<file path="src/rtl/async_mem_seq_if.sv">
// CPU-side bus of the asynchronous memory sequencer: request, captured
// address/data and the completion handshake.
interface async_mem_seq_if;
    logic        req;
    logic        we;
    logic [15:0] addr;
    logic [7:0]  wdata;
    logic [7:0]  rdata;
    logic        ack;
    logic        busy;

    modport master (
        output req, we, addr, wdata,
        input  rdata, ack, busy
    );

    modport slave (
        input  req, we, addr, wdata,
        output rdata, ack, busy
    );
endinterface

</file>
<file path="src/rtl/async_mem_seq.sv">
// Bus-cycle sequencer that turns a CPU request into a timed select pulse
// on a boot ROM window or a RAM window, then returns read data with ack.
module async_mem_seq #(
    parameter int unsigned ACCESS_CYCLES = 2,
    parameter logic [15:0] ROM_BASE      = 16'hFF00,
    parameter logic [15:0] RAM_BASE      = 16'h0000
) (
    input  logic                  clk,
    input  logic                  rst,
    async_mem_seq_if.slave        cpu,
    output logic                  rom_sel_o,
    output logic [7:0]            rom_a_o,
    input  logic [7:0]            rom_dout_i,
    output logic                  ram_sel_o,
    output logic                  ram_we_o,
    output logic [9:0]            ram_a_o,
    output logic [7:0]            ram_din_o,
    input  logic [7:0]            ram_dout_i
);

    typedef enum logic [1:0] {
        IDLE,
        SETUP,
        ACCESS,
        DONE
    } state_e;

    localparam logic [3:0] COUNT_LOAD = 4'(ACCESS_CYCLES - 1);

    state_e      state_q, state_d;
    logic [3:0]  count_q, count_d;
    logic [15:0] addr_q, addr_d;
    logic        we_q, we_d;
    logic [7:0]  wdata_q, wdata_d;
    logic [7:0]  rdata_q, rdata_d;

    logic        romHit;
    logic        ramHit;
    logic        inAccess;

    // ROM wins when both windows overlap, so RAM hit is masked by ROM hit.
    assign romHit   = (addr_q[15:8] == ROM_BASE[15:8]);
    assign ramHit   = !romHit && (addr_q[15:10] == RAM_BASE[15:10]);
    assign inAccess = (state_q == ACCESS);

    always_ff @(posedge clk or posedge rst) begin
        if (rst) begin
            state_q <= IDLE;
            count_q <= 4'd0;
            addr_q  <= 16'd0;
            we_q    <= 1'b0;
            wdata_q <= 8'd0;
            rdata_q <= 8'd0;
        end else begin
            state_q <= state_d;
            count_q <= count_d;
            addr_q  <= addr_d;
            we_q    <= we_d;
            wdata_q <= wdata_d;
            rdata_q <= rdata_d;
        end
    end

    always_comb begin
        state_d = state_q;
        count_d = count_q;
        addr_d  = addr_q;
        we_d    = we_q;
        wdata_d = wdata_q;
        rdata_d = rdata_q;

        case (state_q)
            IDLE: begin
                if (cpu.req) begin
                    addr_d  = cpu.addr;
                    we_d    = cpu.we;
                    wdata_d = cpu.wdata;
                    state_d = SETUP;
                end
            end
            SETUP: begin
                count_d = COUNT_LOAD;
                state_d = ACCESS;
            end
            ACCESS: begin
                // Data is sampled on the last select cycle; writes leave rdata alone.
                if (count_q == 4'd0) begin
                    state_d = DONE;
                    if (!we_q) begin
                        if (romHit) begin
                            rdata_d = rom_dout_i;
                        end else if (ramHit) begin
                            rdata_d = ram_dout_i;
                        end else begin
                            rdata_d = 8'hFF;
                        end
                    end
                end else begin
                    count_d = count_q - 4'd1;
                end
            end
            DONE: begin
                state_d = IDLE;
            end
            default: begin
                state_d = IDLE;
            end
        endcase
    end

    // ROM is read-only: a write into its window raises no select at all.
    assign rom_sel_o = inAccess && romHit && !we_q;
    assign ram_sel_o = inAccess && ramHit;
    assign ram_we_o  = ram_sel_o && we_q;
    assign rom_a_o   = addr_q[7:0];
    assign ram_a_o   = addr_q[9:0];
    assign ram_din_o = wdata_q;

    assign cpu.rdata = rdata_q;
    assign cpu.ack   = (state_q == DONE);
    assign cpu.busy  = (state_q != IDLE);

endmodule

</file>
<file path="src/flat_wrapper.sv">
// flat-port wrapper written by rule: the top's interface ports become plain ports
module async_mem_seq_flat 
#(
    parameter int unsigned ACCESS_CYCLES = 2,
    parameter logic [15:0] ROM_BASE      = 16'hFF00,
    parameter logic [15:0] RAM_BASE      = 16'h0000
)
  (clk, rst, rom_sel_o, rom_a_o, rom_dout_i, ram_sel_o, ram_we_o, ram_a_o, ram_din_o, ram_dout_i, cpu_req, cpu_we, cpu_addr, cpu_wdata, cpu_rdata, cpu_ack, cpu_busy);
  async_mem_seq_if cpu_i ();
  input  logic clk;
  input  logic rst;
  output logic rom_sel_o;
  output logic [7:0] rom_a_o;
  input  logic [7:0] rom_dout_i;
  output logic ram_sel_o;
  output logic ram_we_o;
  output logic [9:0] ram_a_o;
  output logic [7:0] ram_din_o;
  input  logic [7:0] ram_dout_i;
  input wire logic [$bits(cpu_i.req)-1:0] cpu_req;
  input wire logic [$bits(cpu_i.we)-1:0] cpu_we;
  input wire logic [$bits(cpu_i.addr)-1:0] cpu_addr;
  input wire logic [$bits(cpu_i.wdata)-1:0] cpu_wdata;
  output wire logic [$bits(cpu_i.rdata)-1:0] cpu_rdata;
  output wire logic [$bits(cpu_i.ack)-1:0] cpu_ack;
  output wire logic [$bits(cpu_i.busy)-1:0] cpu_busy;
  assign cpu_i.req = cpu_req;
  assign cpu_i.we = cpu_we;
  assign cpu_i.addr = cpu_addr;
  assign cpu_i.wdata = cpu_wdata;
  assign cpu_rdata = cpu_i.rdata;
  assign cpu_ack = cpu_i.ack;
  assign cpu_busy = cpu_i.busy;
  async_mem_seq #(.ACCESS_CYCLES(ACCESS_CYCLES), .ROM_BASE(ROM_BASE), .RAM_BASE(RAM_BASE)) u_core (.clk(clk), .rst(rst), .cpu(cpu_i), .rom_sel_o(rom_sel_o), .rom_a_o(rom_a_o), .rom_dout_i(rom_dout_i), .ram_sel_o(ram_sel_o), .ram_we_o(ram_we_o), .ram_a_o(ram_a_o), .ram_din_o(ram_din_o), .ram_dout_i(ram_dout_i));
endmodule
</file>
<file path="config.mk">
export PLATFORM = ihp-sg13g2
export DESIGN_NAME = async_mem_seq_flat
export DESIGN_NICKNAME = d
export VERILOG_FILES = /design/src/rtl/async_mem_seq_if.sv /design/src/rtl/async_mem_seq.sv /design/src/flat_wrapper.sv
export SDC_FILE = /design/constraint.sdc
export NUM_CORES = 1
export LEC_CHECK = 0
export BUFFER_PORTS_ARGS = -buffer_cell sg13g2_buf_2
export CAP_MARGIN = 20
export CELL_PAD_IN_SITES_DETAIL_PLACEMENT = 0
export CELL_PAD_IN_SITES_GLOBAL_PLACEMENT = 1
export CORE_ASPECT_RATIO = 2
export CORE_MARGIN = 20
export CORE_UTILIZATION = 41
export CTS_CLUSTER_SIZE = 7
export DETAILED_ROUTE_END_ITERATION = 7
export GPL_TIMING_DRIVEN = 0
export PLACE_DENSITY = 0.85
export SETUP_SLACK_MARGIN = 0.3
export SLEW_MARGIN = 20
export SYNTH_ARGS = -nofsm -noshare
export SYNTH_HDL_FRONTEND = slang
export SYNTH_SLANG_ARGS = --single-unit
</file>
<file path="constraint.sdc">
create_clock -name clk -period 3.2 [get_ports clk]
set_clock_uncertainty 0.05 [all_clocks]
set_input_delay 0.16 -clock clk [delete_from_list [all_inputs] [get_ports clk]]
set_output_delay 0.16 -clock clk [all_outputs]
set_load 0.02 [all_outputs]
</file>
==> results.json, run 1 <==
{
  "crit_fanout": 8,
  "finalCritPeriodShare_pct": 46.04,
  "routabilityCongestion": 0.5434,
  "wl_per_cell_um": 26.30,
  "fin_tns_setup_ns": 0,
  "worst_slew_pin_slew_ns": 0.3992,
  "ys_seq_area_share_pct": 59.03,
  "timing.slew.headroom_pct": 84.08,
  "clock-sinks": 39,
  "fin_crit_ns": 1.473,
  "place_inst": 257,
  "rows": 32,
  "grt_max_degree": 9,
  "post-route-util_pct": 55.70,
  "port_buffers": 82,
  "drv_slew": 0,
  "synth_xor_area_share_pct": 0,
  "yosys-top-cells-area": "dfrbpq_1 (59%), mux2_1 (14%), o21ai_1 (5.9%)",
  "antenna_found_initial": 0,
  "maxCapViolCount": 0,
  "post-dp-hpwl_mm": 5.830,
  "clockRootBuffer": "buf_4",
  "placed_area_um2": 4068,
  "ctsResizeCount": 0,
  "yosysTopAreaCell": "dfrbpq_1",
  "fanout_violations": 0,
  "hold_class": "in -> reg",
  "cts_tree": "done",
  "synth.area.mux_share_pct": 14.01,
  "drive_gt1_share_pct": 37.83,
  "netlist_area_um2": 3237,
  "synth_compound_gate_area_share_pct": 6.836,
  "dieHeight_um": 165.7,
  "ir_worst_vdd_mv": 2.739,
  "overflow": 0,
  "drc": 0,
  "p_leak_nw": 233.4,
  "syn2layout_area_growth_pct": 29.88,
  "timing.fmax_ghz": 0.6787,
  "htreeDepth": 3,
  "path_clk_slew_ns": 0.04,
  "finalNonFillerCells": 267,
  "die-area_um2": 17030,
  "cp-end-kind": "flip-flop",
  "cts_buffers": 9,
  "clk_latency_ns": 0.22,
  "setup.worst_path.start_class": "flip-flop",
  "die_width_um": 102.8,
  "pre_cts_slack_ns": 1.716,
  "drtIter0Drc": 49,
  "core_um2": 7548,
  "wl_mm": 7.023,
  "cp.arrival_ns": 1.53,
  "grt.total_usage_pct": 5.953,
  "finish.net_count": 312,
  "holdWs_ns": 0.07798,
  "start_util_pct": 42.88,
  "yosys.area_share.simple_pct": 12.78,
  "boundaryPins": 83,
  "worstPathRequired_ns": 3.25,
  "synth.top_cell.area_share_pct": 59.03,
  "ys_ff_latch": 39,
  "synth.net_count": 207,
  "drt_first_pass_iters": 4,
  "power_mw": 1.965,
  "design_area_um2": 4204,
  "rsz0062_at_grt": "false",
  "setup_viol": 0,
  "clockBufferDepth": 2,
  "ys_types": 23,
  "ctsHoldBuffers": 0,
  "synth_cells": 163,
  "dr_total_vias": 1400,
  "critPathKind": "reg -> reg",
  "grt_pass1_vias": 1483,
  "grt_pass1_wl_mm": 10.63,
  "drt-vias-per-instance": 5.243,
  "antenna_cells": 0,
  "status": "complete, no violations",
  "hold_viol_final": 0,
  "synth_comb_area_leader": "multiplexers",
  "synth.avg_cell_area_um2": 19.86,
  "cts_setup_buffers": 0,
  "yosysWarnings": 1,
  "taps": 0,
  "power.density_nw_per_um2": 467.4,
  "fin_ws_ns": 1.727,
  "postRouteAntennaNets": 0
}
## report_power, final
group          switching [mW]  internal (mW)  total (mW)
registers              0.0913          0.971        1.06
clock network           0.106          0.104       0.210
logic                   0.345          0.348       0.693
total                   0.542           1.42        1.96
## cell type report
cell class / instances / area [um^2]
Fill cell: 429 / 3344
Sequential cell: 39 / 1911
Multi-Input combinational cell: 96 / 1089
Timing Repair Buffer: 94 / 831.0
Buffer: 25 / 221.4
Clock buffer: 9 / 130.6
Inverter: 3 / 16.33
Clock inverter: 1 / 5.443
## layer usage
metal / up-vias / track usage (%) / wire length, um
Metal5: - / 0 / 0
Metal4: 0 / 0 / 38
Metal3: 6 / 8.523 / 2841
Metal2: 613 / 16.25 / 4143
Metal1: 781 / - / -
## kinds of logic after synthesis
kind of cell | after synthesis
mux | 25
buf+inv | 28
flops | 39
simple gates | 47
compound gates | 24
## critical path: stages (launching register included)
cell and delay (ns):
dfrbpq_1 0.19, buf_8 0.07, buf_1 0.15, or2_2 0.13, or2_1 0.07, buf_2 0.13, buf_4 0.14, buf_1 0.21
mux2_1 0.21
## state kept, by name, indices dropped and copies added (netlist names)
name	count
u_core.addr_q	16
u_core.count_q	4
u_core.cpu.rdata	8
u_core.ram_din_o	8
u_core.state_q	2
u_core.we_q	1
## path summary, 6_finish.rpt
path	startpoint	endpoint	slack, ns	depth (start not counted)
setup / recovery	u_core.state_q[0]$_DFFE_PP0P_	u_core.ram_din_o[1]$_DFFE_PP0P_	1.73	8
hold / removal	cpu_addr[12]	u_core.addr_q[12]$_DFFE_PP0P_	0.08	2
setup reg to reg	u_core.state_q[0]$_DFFE_PP0P_	u_core.ram_din_o[1]$_DFFE_PP0P_	1.73	8
hold reg to reg	u_core.cpu.rdata[0]$_DFFE_PP0P_	u_core.cpu.rdata[0]$_DFFE_PP0P_	0.24	2
max in group asynchronous	rst	u_core.ram_din_o[7]$_DFFE_PP0P_	2.29	5
min in group asynchronous	rst	u_core.state_q[0]$_DFFE_PP0P_	0.26	3
## synthesized netlist by cell type
| library cell | number |
|---|---|
| buf_4 | 3 |
| a21oi_1 | 1 |
| o21ai_1 | 21 |
| dfrbpq_1 | 39 |
| buf_2 | 1 |
| nor2_1 | 15 |
| nand2b_2 | 1 |
| buf_8 | 1 |
| nor4_2 | 1 |
| nor4_1 | 1 |
| inv_1 | 3 |
| buf_1 | 20 |
| nand2_1 | 13 |
| or2_1 | 3 |
| mux2_1 | 25 |
| a22oi_1 | 2 |
| or2_2 | 3 |
| nand3b_1 | 1 |
| nor2b_1 | 1 |
| and2_1 | 3 |
| nor3_1 | 2 |
| nand4_1 | 2 |
| or4_1 | 1 |
## cells in the final DEF (no fill, tap or decap), types with 3 or more instances in the layout
master / n
dfrbpq_1: 39
buf_2: 83
buf_1: 32
and2_1: 3
or2_1: 3
nor2_1: 15
buf_4: 12
or2_2: 3
inv_1: 4
o21ai_1: 21
mux2_1: 25
nand2_1: 13
No activity file was read; power rests on OpenSTA's default activity.
==> run 2: changes to the inputs <==
Settings changed: ABC_AREA set to 1, CORE_UTILIZATION 41 to 34, PLACE_DENSITY 0.85 to 0.75.
Clock period 3.2 ns to 1.2 ns, I/O delays scaled along.
==> run 2 against run 1 <==
Net effect:
- wire length up 26%
- register-to-register slack worse by 1.7 ns
- die area grew 16%
- global-route usage is 0.61 points higher
- largest power group unchanged
- highest routed layer is now Metal5
==> results.json, run 2 <==
{
  "fin_crit_ns": 1.125,
  "wl_per_cell_um": 24.96,
  "critPathKind": "reg -> reg",
  "cp_num_cells": 12,
  "post-synth-top-count-cell": "dfrbpq_1",
  "pre_cts_slack_ns": -0.2883,
  "synth.net_count": 234,
  "clockBufferDepth": 2,
  "post-route-util_pct": 58.75,
  "synthTopCellsByCount": "dfrbpq_1 (39), nand2_1 (30), inv_1 (23), mux2_1 (22)",
  "taps": 0,
  "grt_pass1_wl_mm": 13.05,
  "synth_cells": 190,
  "netlist_area_um2": 3329,
  "fin_tns_setup_ns": 0,
  "fanout_violations": 0,
  "cp.arrival_ns": 1.20,
  "placed_area_um2": 4177,
  "die_width_um": 110.0,
  "postRouteAntennaNets": 0,
  "yosysWarnings": 1,
  "layout_common_cells": "buf_2 (82), buf_1 (49), dfrbpq_1 (28)",
  "hold_class": "in -> reg",
  "drt-vias-per-instance": 4.890,
  "drv_slew": 0,
  "yosys-top-cells-area": "dfrbpq_1 (57%), mux2_1 (12%), nand2_1 (6.5%)",
  "boundaryPins": 83,
  "synth_compound_gate_area_share_pct": 1.635,
  "die-area_um2": 19790,
  "path_clk_slew_ns": 0.04,
  "cts_tree": "done",
  "setup.worst_path.start_class": "flip-flop",
  "clk_latency_ns": 0.23,
  "r2r_cells": 12,
  "worst_slew_pin_slew_ns": 0.2308,
  "status": "complete, no violations",
  "wl_mm": 8.884,
  "hold_depth": 4,
  "timing.fmax_ghz": 0.8890,
  "drc": 0,
  "ir_worst_vdd_mv": 11.70,
  "timing.slew.headroom_pct": 90.79,
  "rows": 36,
  "ys_types": 18,
  "critPathBufInv": 6,
  "design_area_um2": 5565,
  "grt.total_usage_pct": 6.565,
  "largest_reg_flops": 16,
  "finish.net_count": 401,
  "crit_fanout": 3,
  "setup_viol": 0,
  "synthFlopType": "dfrbpq_1",
  "synth_comb_area_leader": "simple AND/OR/NAND/NOR gates",
  "clockRootBuffer": "buf_4",
  "path_common_cell": "buf_1",
  "grt_pass1_vias": 1773,
  "port_buffers": 82,
  "metal2Wirelength_mm": 5.539,
  "cts_buffers": 9,
  "synth.area.mux_share_pct": 11.99,
  "post-dp-hpwl_mm": 6.369,
  "yosysTopAreaCell": "dfrbpq_1",
  "drt_first_pass_iters": 4,
  "grt_max_degree": 9,
  "antenna_cells": 0,
  "final_common_cell": "buf_2",
  "yosys.area_share.simple_pct": 18.96,
  "synth.avg_cell_area_um2": 17.52,
  "htreeDepth": 3,
  "wl_metal3_mm": 3.076,
  "core_um2": 9471,
  "p_leak_nw": 293.7,
  "drive_gt1_share_pct": 44.38,
  "fillers": 505,
  "dieHeight_um": 179.9,
  "rsz0062_at_grt": "true",
  "slowest_delay_ns": 0.19,
  "crit_family": "buffers and inverters",
  "start_util_pct": 35.15,
  "ys_seq_area_share_pct": 57.38,
  "regMostFlops": "u_core.addr_q",
  "maxCapViolCount": 0,
  "worstPathRequired_ns": 1.27,
  "dr_total_vias": 1741,
  "clock-sinks": 39,
  "cp-end-kind": "flip-flop",
  "power.density_nw_per_um2": 1092,
  "overflow": 0,
  "ys_ff_latch": 39,
  "antenna_found_initial": 0,
  "hold_viol_final": 0,
  "syn2layout_area_growth_pct": 67.14,
  "finalCritPeriodShare_pct": 93.74,
  "wl_metal4_um": 265,
  "fin_ws_ns": 0.07510,
  "synth.top_cell.area_share_pct": 57.38,
  "synth_xor_area_share_pct": 0.8719,
  "slowest_stage": "dfrbpq_2",
  "crit_chain": "nor2_2 > nand2_2 > nor2_2 > buf_1 > buf_1 > buf_1 > buf_1 > buf_1 > buf_1 > nand2b_1 > nand3_1 > nand2_1",
  "drtIter0Drc": 65,
  "routabilityCongestion": 0.5218
}
-- run 2: changes by cell type in the layout (fill, tap and decap cells not counted), moves of 11 or more --
cell           before  now
dlygate4sd3_1       0   26
dfrbpq_2            0   11
nand3_1             0   18
o21ai_1            21    3
inv_1               4   18
buf_1              32   49
nor2_2              0   12
nand2_2             0   14
dfrbpq_1           39   28
nor2_1             15    2
-- run 2: path summary, 6_finish.rpt --
kind | from | end | slack [ns]
setup / recovery | u_core.addr_q[14]$_DFFE_PP0P_ | u_core.cpu.rdata[7]$_DFFE_PP0P_ | 0.08
hold / removal | ram_dout_i[3] | u_core.cpu.rdata[3]$_DFFE_PP0P_ | 0.02
setup reg to reg | u_core.addr_q[14]$_DFFE_PP0P_ | u_core.cpu.rdata[7]$_DFFE_PP0P_ | 0.08
hold reg to reg | u_core.count_q[3]$_DFFE_PP0P_ | u_core.count_q[3]$_DFFE_PP0P_ | 0.24
max in group asynchronous | rst | u_core.addr_q[4]$_DFFE_PP0P_ | 0.41
min in group asynchronous | rst | u_core.ram_din_o[5]$_DFFE_PP0P_ | 0.13
-- run 2: power by group --
part           switching [mW]  internal, mW  total [mW]
logic                    1.22          1.38        2.61
registers               0.251          2.65        2.90
clock network           0.295         0.277       0.573
total                    1.77          4.31        6.08
-- run 2: metal layers --
| layer | vias to the layer above | track usage, % | share of wire [%] |
|---|---|---|---|
| Metal1 | 955 | - | - |
| Metal2 | 748 | 20.58 | 62 |
| Metal3 | 36 | 7.555 | 35 |
| Metal4 | 2 | 0.1761 | 3.0 |
| Metal5 | - | 0 | 0.034 |
-- run 2: worst register-to-register path, delay by kind of cell (launching register included) --
kind                   cells  stage delay, ns
flip-flops                 1            0.19
AND/OR/NAND/NOR            6            0.35
buffers and inverters      6            0.42
-- run 2: repair_timing --
item / CTS / global route
pin swaps: 18 / 21
hold buffers: 25 / 1
endpoints found under the hold margin: 25 / 1
setup buffers: 25 / 9
resized for setup: 74 / 20
setup endpoints to repair: 38 / 40
-- run 2: metrics by stage --
step | std cells | power, mW | hold WS, ns
2_1_floorplan | 190 | 4.038 | 0.1241
3_3_place_gp | 272 | 4.733 | 0.1864
3_5_place_dp | 286 | 4.803 | 0.1886
4_1_cts | 346 | 5.941 | 0.007218
5_1_grt | 356 | 6.423 | 0.005471
6_report | 356 | 6.079 | 0.01731
-- run 2: cell families (layout without fill, tap and decap cells) --
kind of cell / count (synthesis) / after routing
DFF: 39 / 39
buffers and inverters: 45 / 211
muxes: 22 / 22
AOI/OAI and AO/OA: 6 / 6
xor gates and xnor gates: 2 / 2
and+or+nand+nor: 76 / 76
-- run 2: final cells by class --
class / instances / area [um^2] / share of cell area, %
clock inverter: 1 / 5.443 / 0.09782
timing repair buffer: 156 / 1898 / 34.10
inverter: 24 / 168.7 / 3.032
buffer: 21 / 223.2 / 4.010
sequential: 39 / 1931 / 34.69
multi-input combinational: 106 / 1208 / 21.72
clock buffer: 9 / 130.6 / 2.348
==> run 3: changes to the inputs <==
Settings changed: CELL_PAD_IN_SITES_DETAIL_PLACEMENT 0 to not set, CELL_PAD_IN_SITES_GLOBAL_PLACEMENT 1 to not set, CORE_ASPECT_RATIO 2 to not set, CORE_UTILIZATION 34 to 44, PLACE_DENSITY 0.75 to 0.77.
==> run 3 against run 2 <==
Net effect:
- global-route usage is 0.58 points higher
- worst hold slack improved by 0.021 ns
- non-clock buffer count down 2
- wire length shrank 5.1%
- combinational power down 2%
==> results.json, run 3 (synthesis gave the netlist of run 2 again) <==
{
  "status": "complete, no violations",
  "taps": 0,
  "clock-sinks": 39,
  "crit_chain": "buf_1 > nand2_1 > nor2_2 > buf_2 > and3_1 > buf_8",
  "drt_first_pass_iters": 4,
  "hold_viol_final": 0,
  "die-area_um2": 16130,
  "fin_crit_ns": 1.029,
  "routabilityCongestion": 0.5613,
  "largest_reg_flops": 16,
  "worstPathRequired_ns": 1.09,
  "wl_mm": 8.428,
  "maxCapViolCount": 0,
  "cts_tree": "done",
  "fin_ws_ns": 0.1709,
  "drt-vias-per-instance": 4.927,
  "clockBufferDepth": 2,
  "cp-end-kind": "primary output",
  "dieHeight_um": 127.0,
  "clk_latency_ns": 0.22,
  "layout_common_cells": "buf_2 (89), buf_1 (48), dfrbpq_1 (29)",
  "ir_worst_vdd_mv": 9.356,
  "wl_metal4_um": 144,
  "fanout_violations": 0,
  "pre_cts_slack_ns": -0.1825,
  "grt.total_usage_pct": 7.142,
  "drc": 0,
  "syn2layout_area_growth_pct": 61.25,
  "path_clk_slew_ns": 0.04,
  "start_util_pct": 46.34,
  "slowest_delay_ns": 0.19,
  "drv_slew": 0,
  "fin_tns_setup_ns": 0,
  "p_leak_nw": 164.4,
  "worst_slew_pin_slew_ns": 0.2410,
  "critPathKind": "reg -> out",
  "cp.arrival_ns": 0.92,
  "antenna_cells": 0,
  "slowest_stage": "dfrbpq_2",
  "port_buffers": 82,
  "finalCritPeriodShare_pct": 85.76,
  "overflow": 0,
  "post-dp-hpwl_mm": 5.671,
  "dr_total_vias": 1744,
  "power.density_nw_per_um2": 1118,
  "htreeDepth": 3,
  "drive_gt1_share_pct": 42.09,
  "grt_pass1_vias": 1812,
  "metal2Wirelength_mm": 4.946,
  "final_common_cell": "buf_2",
  "drtIter0Drc": 82,
  "clockRootBuffer": "buf_4",
  "crit_fanout": 2,
  "setup_viol": 0,
  "cts_buffers": 9,
  "regMostFlops": "u_core.addr_q",
  "timing.fmax_ghz": 0.9717,
  "grt_max_degree": 9,
  "timing.slew.headroom_pct": 90.39,
  "die_width_um": 127.0,
  "setup.worst_path.start_class": "flip-flop",
  "finish.net_count": 399,
  "core_um2": 7185,
  "wl_per_cell_um": 23.81,
  "grt_pass1_wl_mm": 12.29,
  "boundaryPins": 83,
  "rows": 22,
  "antenna_found_initial": 0,
  "wl_metal3_mm": 3.337,
  "hold_class": "in -> reg",
  "rsz0062_at_grt": "true",
  "postRouteAntennaNets": 0
}
[run 3: through the flow]
| step | area (um^2) | cells | power, mW | util [%] | hold slack, ns |
|---|---|---|---|---|---|
| floorplan | 3331 | 190 | 4.038 | - | 0.1241 |
| detailed placement | 4169 | 285 | 4.778 | 58.03 | 0.1955 |
| global route | 5369 | 354 | 6.314 | 74.72 | 0.02054 |
| finish | 5369 | 354 | 6.005 | 74.72 | 0.03789 |
| CTS | 5149 | 344 | 5.753 | 71.67 | 0.02564 |
| global placement | 4075 | 272 | 4.690 | 56.72 | 0.1863 |
[run 3: final cells by class]
type	count	area (um^2)
fill	306	1816
timing repair buffer	154	1756
clock buffer	9	130.6
inverter	24	152.4
clock inverter	1	5.443
multi-input combinational	106	1172
buffer	21	223.2
sequential	39	1929
[run 3: final timing paths]
| path | slack [ns] | start | cells past startpoint | endpoint |
|---|---|---|---|---|
| worst max-delay path | 0.17 | u_core.addr_q[12]$_DFFE_PP0P_ | 6 | rom_sel_o |
| worst min-delay path | 0.04 | ram_dout_i[3] | 4 | u_core.cpu.rdata[3]$_DFFE_PP0P_ |
| worst max register to register | 0.19 | u_core.addr_q[12]$_DFFE_PP0P_ | 8 | u_core.cpu.rdata[3]$_DFFE_PP0P_ |
| worst min register to register | 0.24 | u_core.count_q[3]$_DFFE_PP0P_ | 1 | u_core.count_q[3]$_DFFE_PP0P_ |
| max in group asynchronous | 0.63 | rst | 4 | u_core.addr_q[0]$_DFFE_PP0P_ |
| min in group asynchronous | 0.18 | rst | 3 | u_core.addr_q[11]$_DFFE_PP0P_ |
[run 3: per-layer routing]
metal / vias to the layer above / global-route usage, % / part of all wire [%]
Metal5: - / 0 / 0
Metal4: 0 / 0.08899 / 1.7
Metal3: 26 / 10.34 / 40
Metal2: 768 / 19.31 / 59
Metal1: 950 / - / -
[run 3: power by group]
part           switching [mW]  internal, mW  total, mW
Sequential              0.232          2.65       2.88
Combinational            1.22          1.35       2.57
Clock                   0.276         0.277      0.553
Total                    1.73          4.28       6.00
[run 3: critical path: cells and delay by family (launching register included)]
family,cells,cell delay [ns]
AND/OR/NAND/NOR,3,0.27
flip-flops,1,0.19
buffers and inverters,3,0.24
[run 3: timing repair]
action	in CTS	in global routing
endpoints found under the setup margin	36	38
pin swaps	11	11
endpoints found under the hold margin	25	0
hold buffers	25	0
resized for setup	48	22
setup buffers	24	10
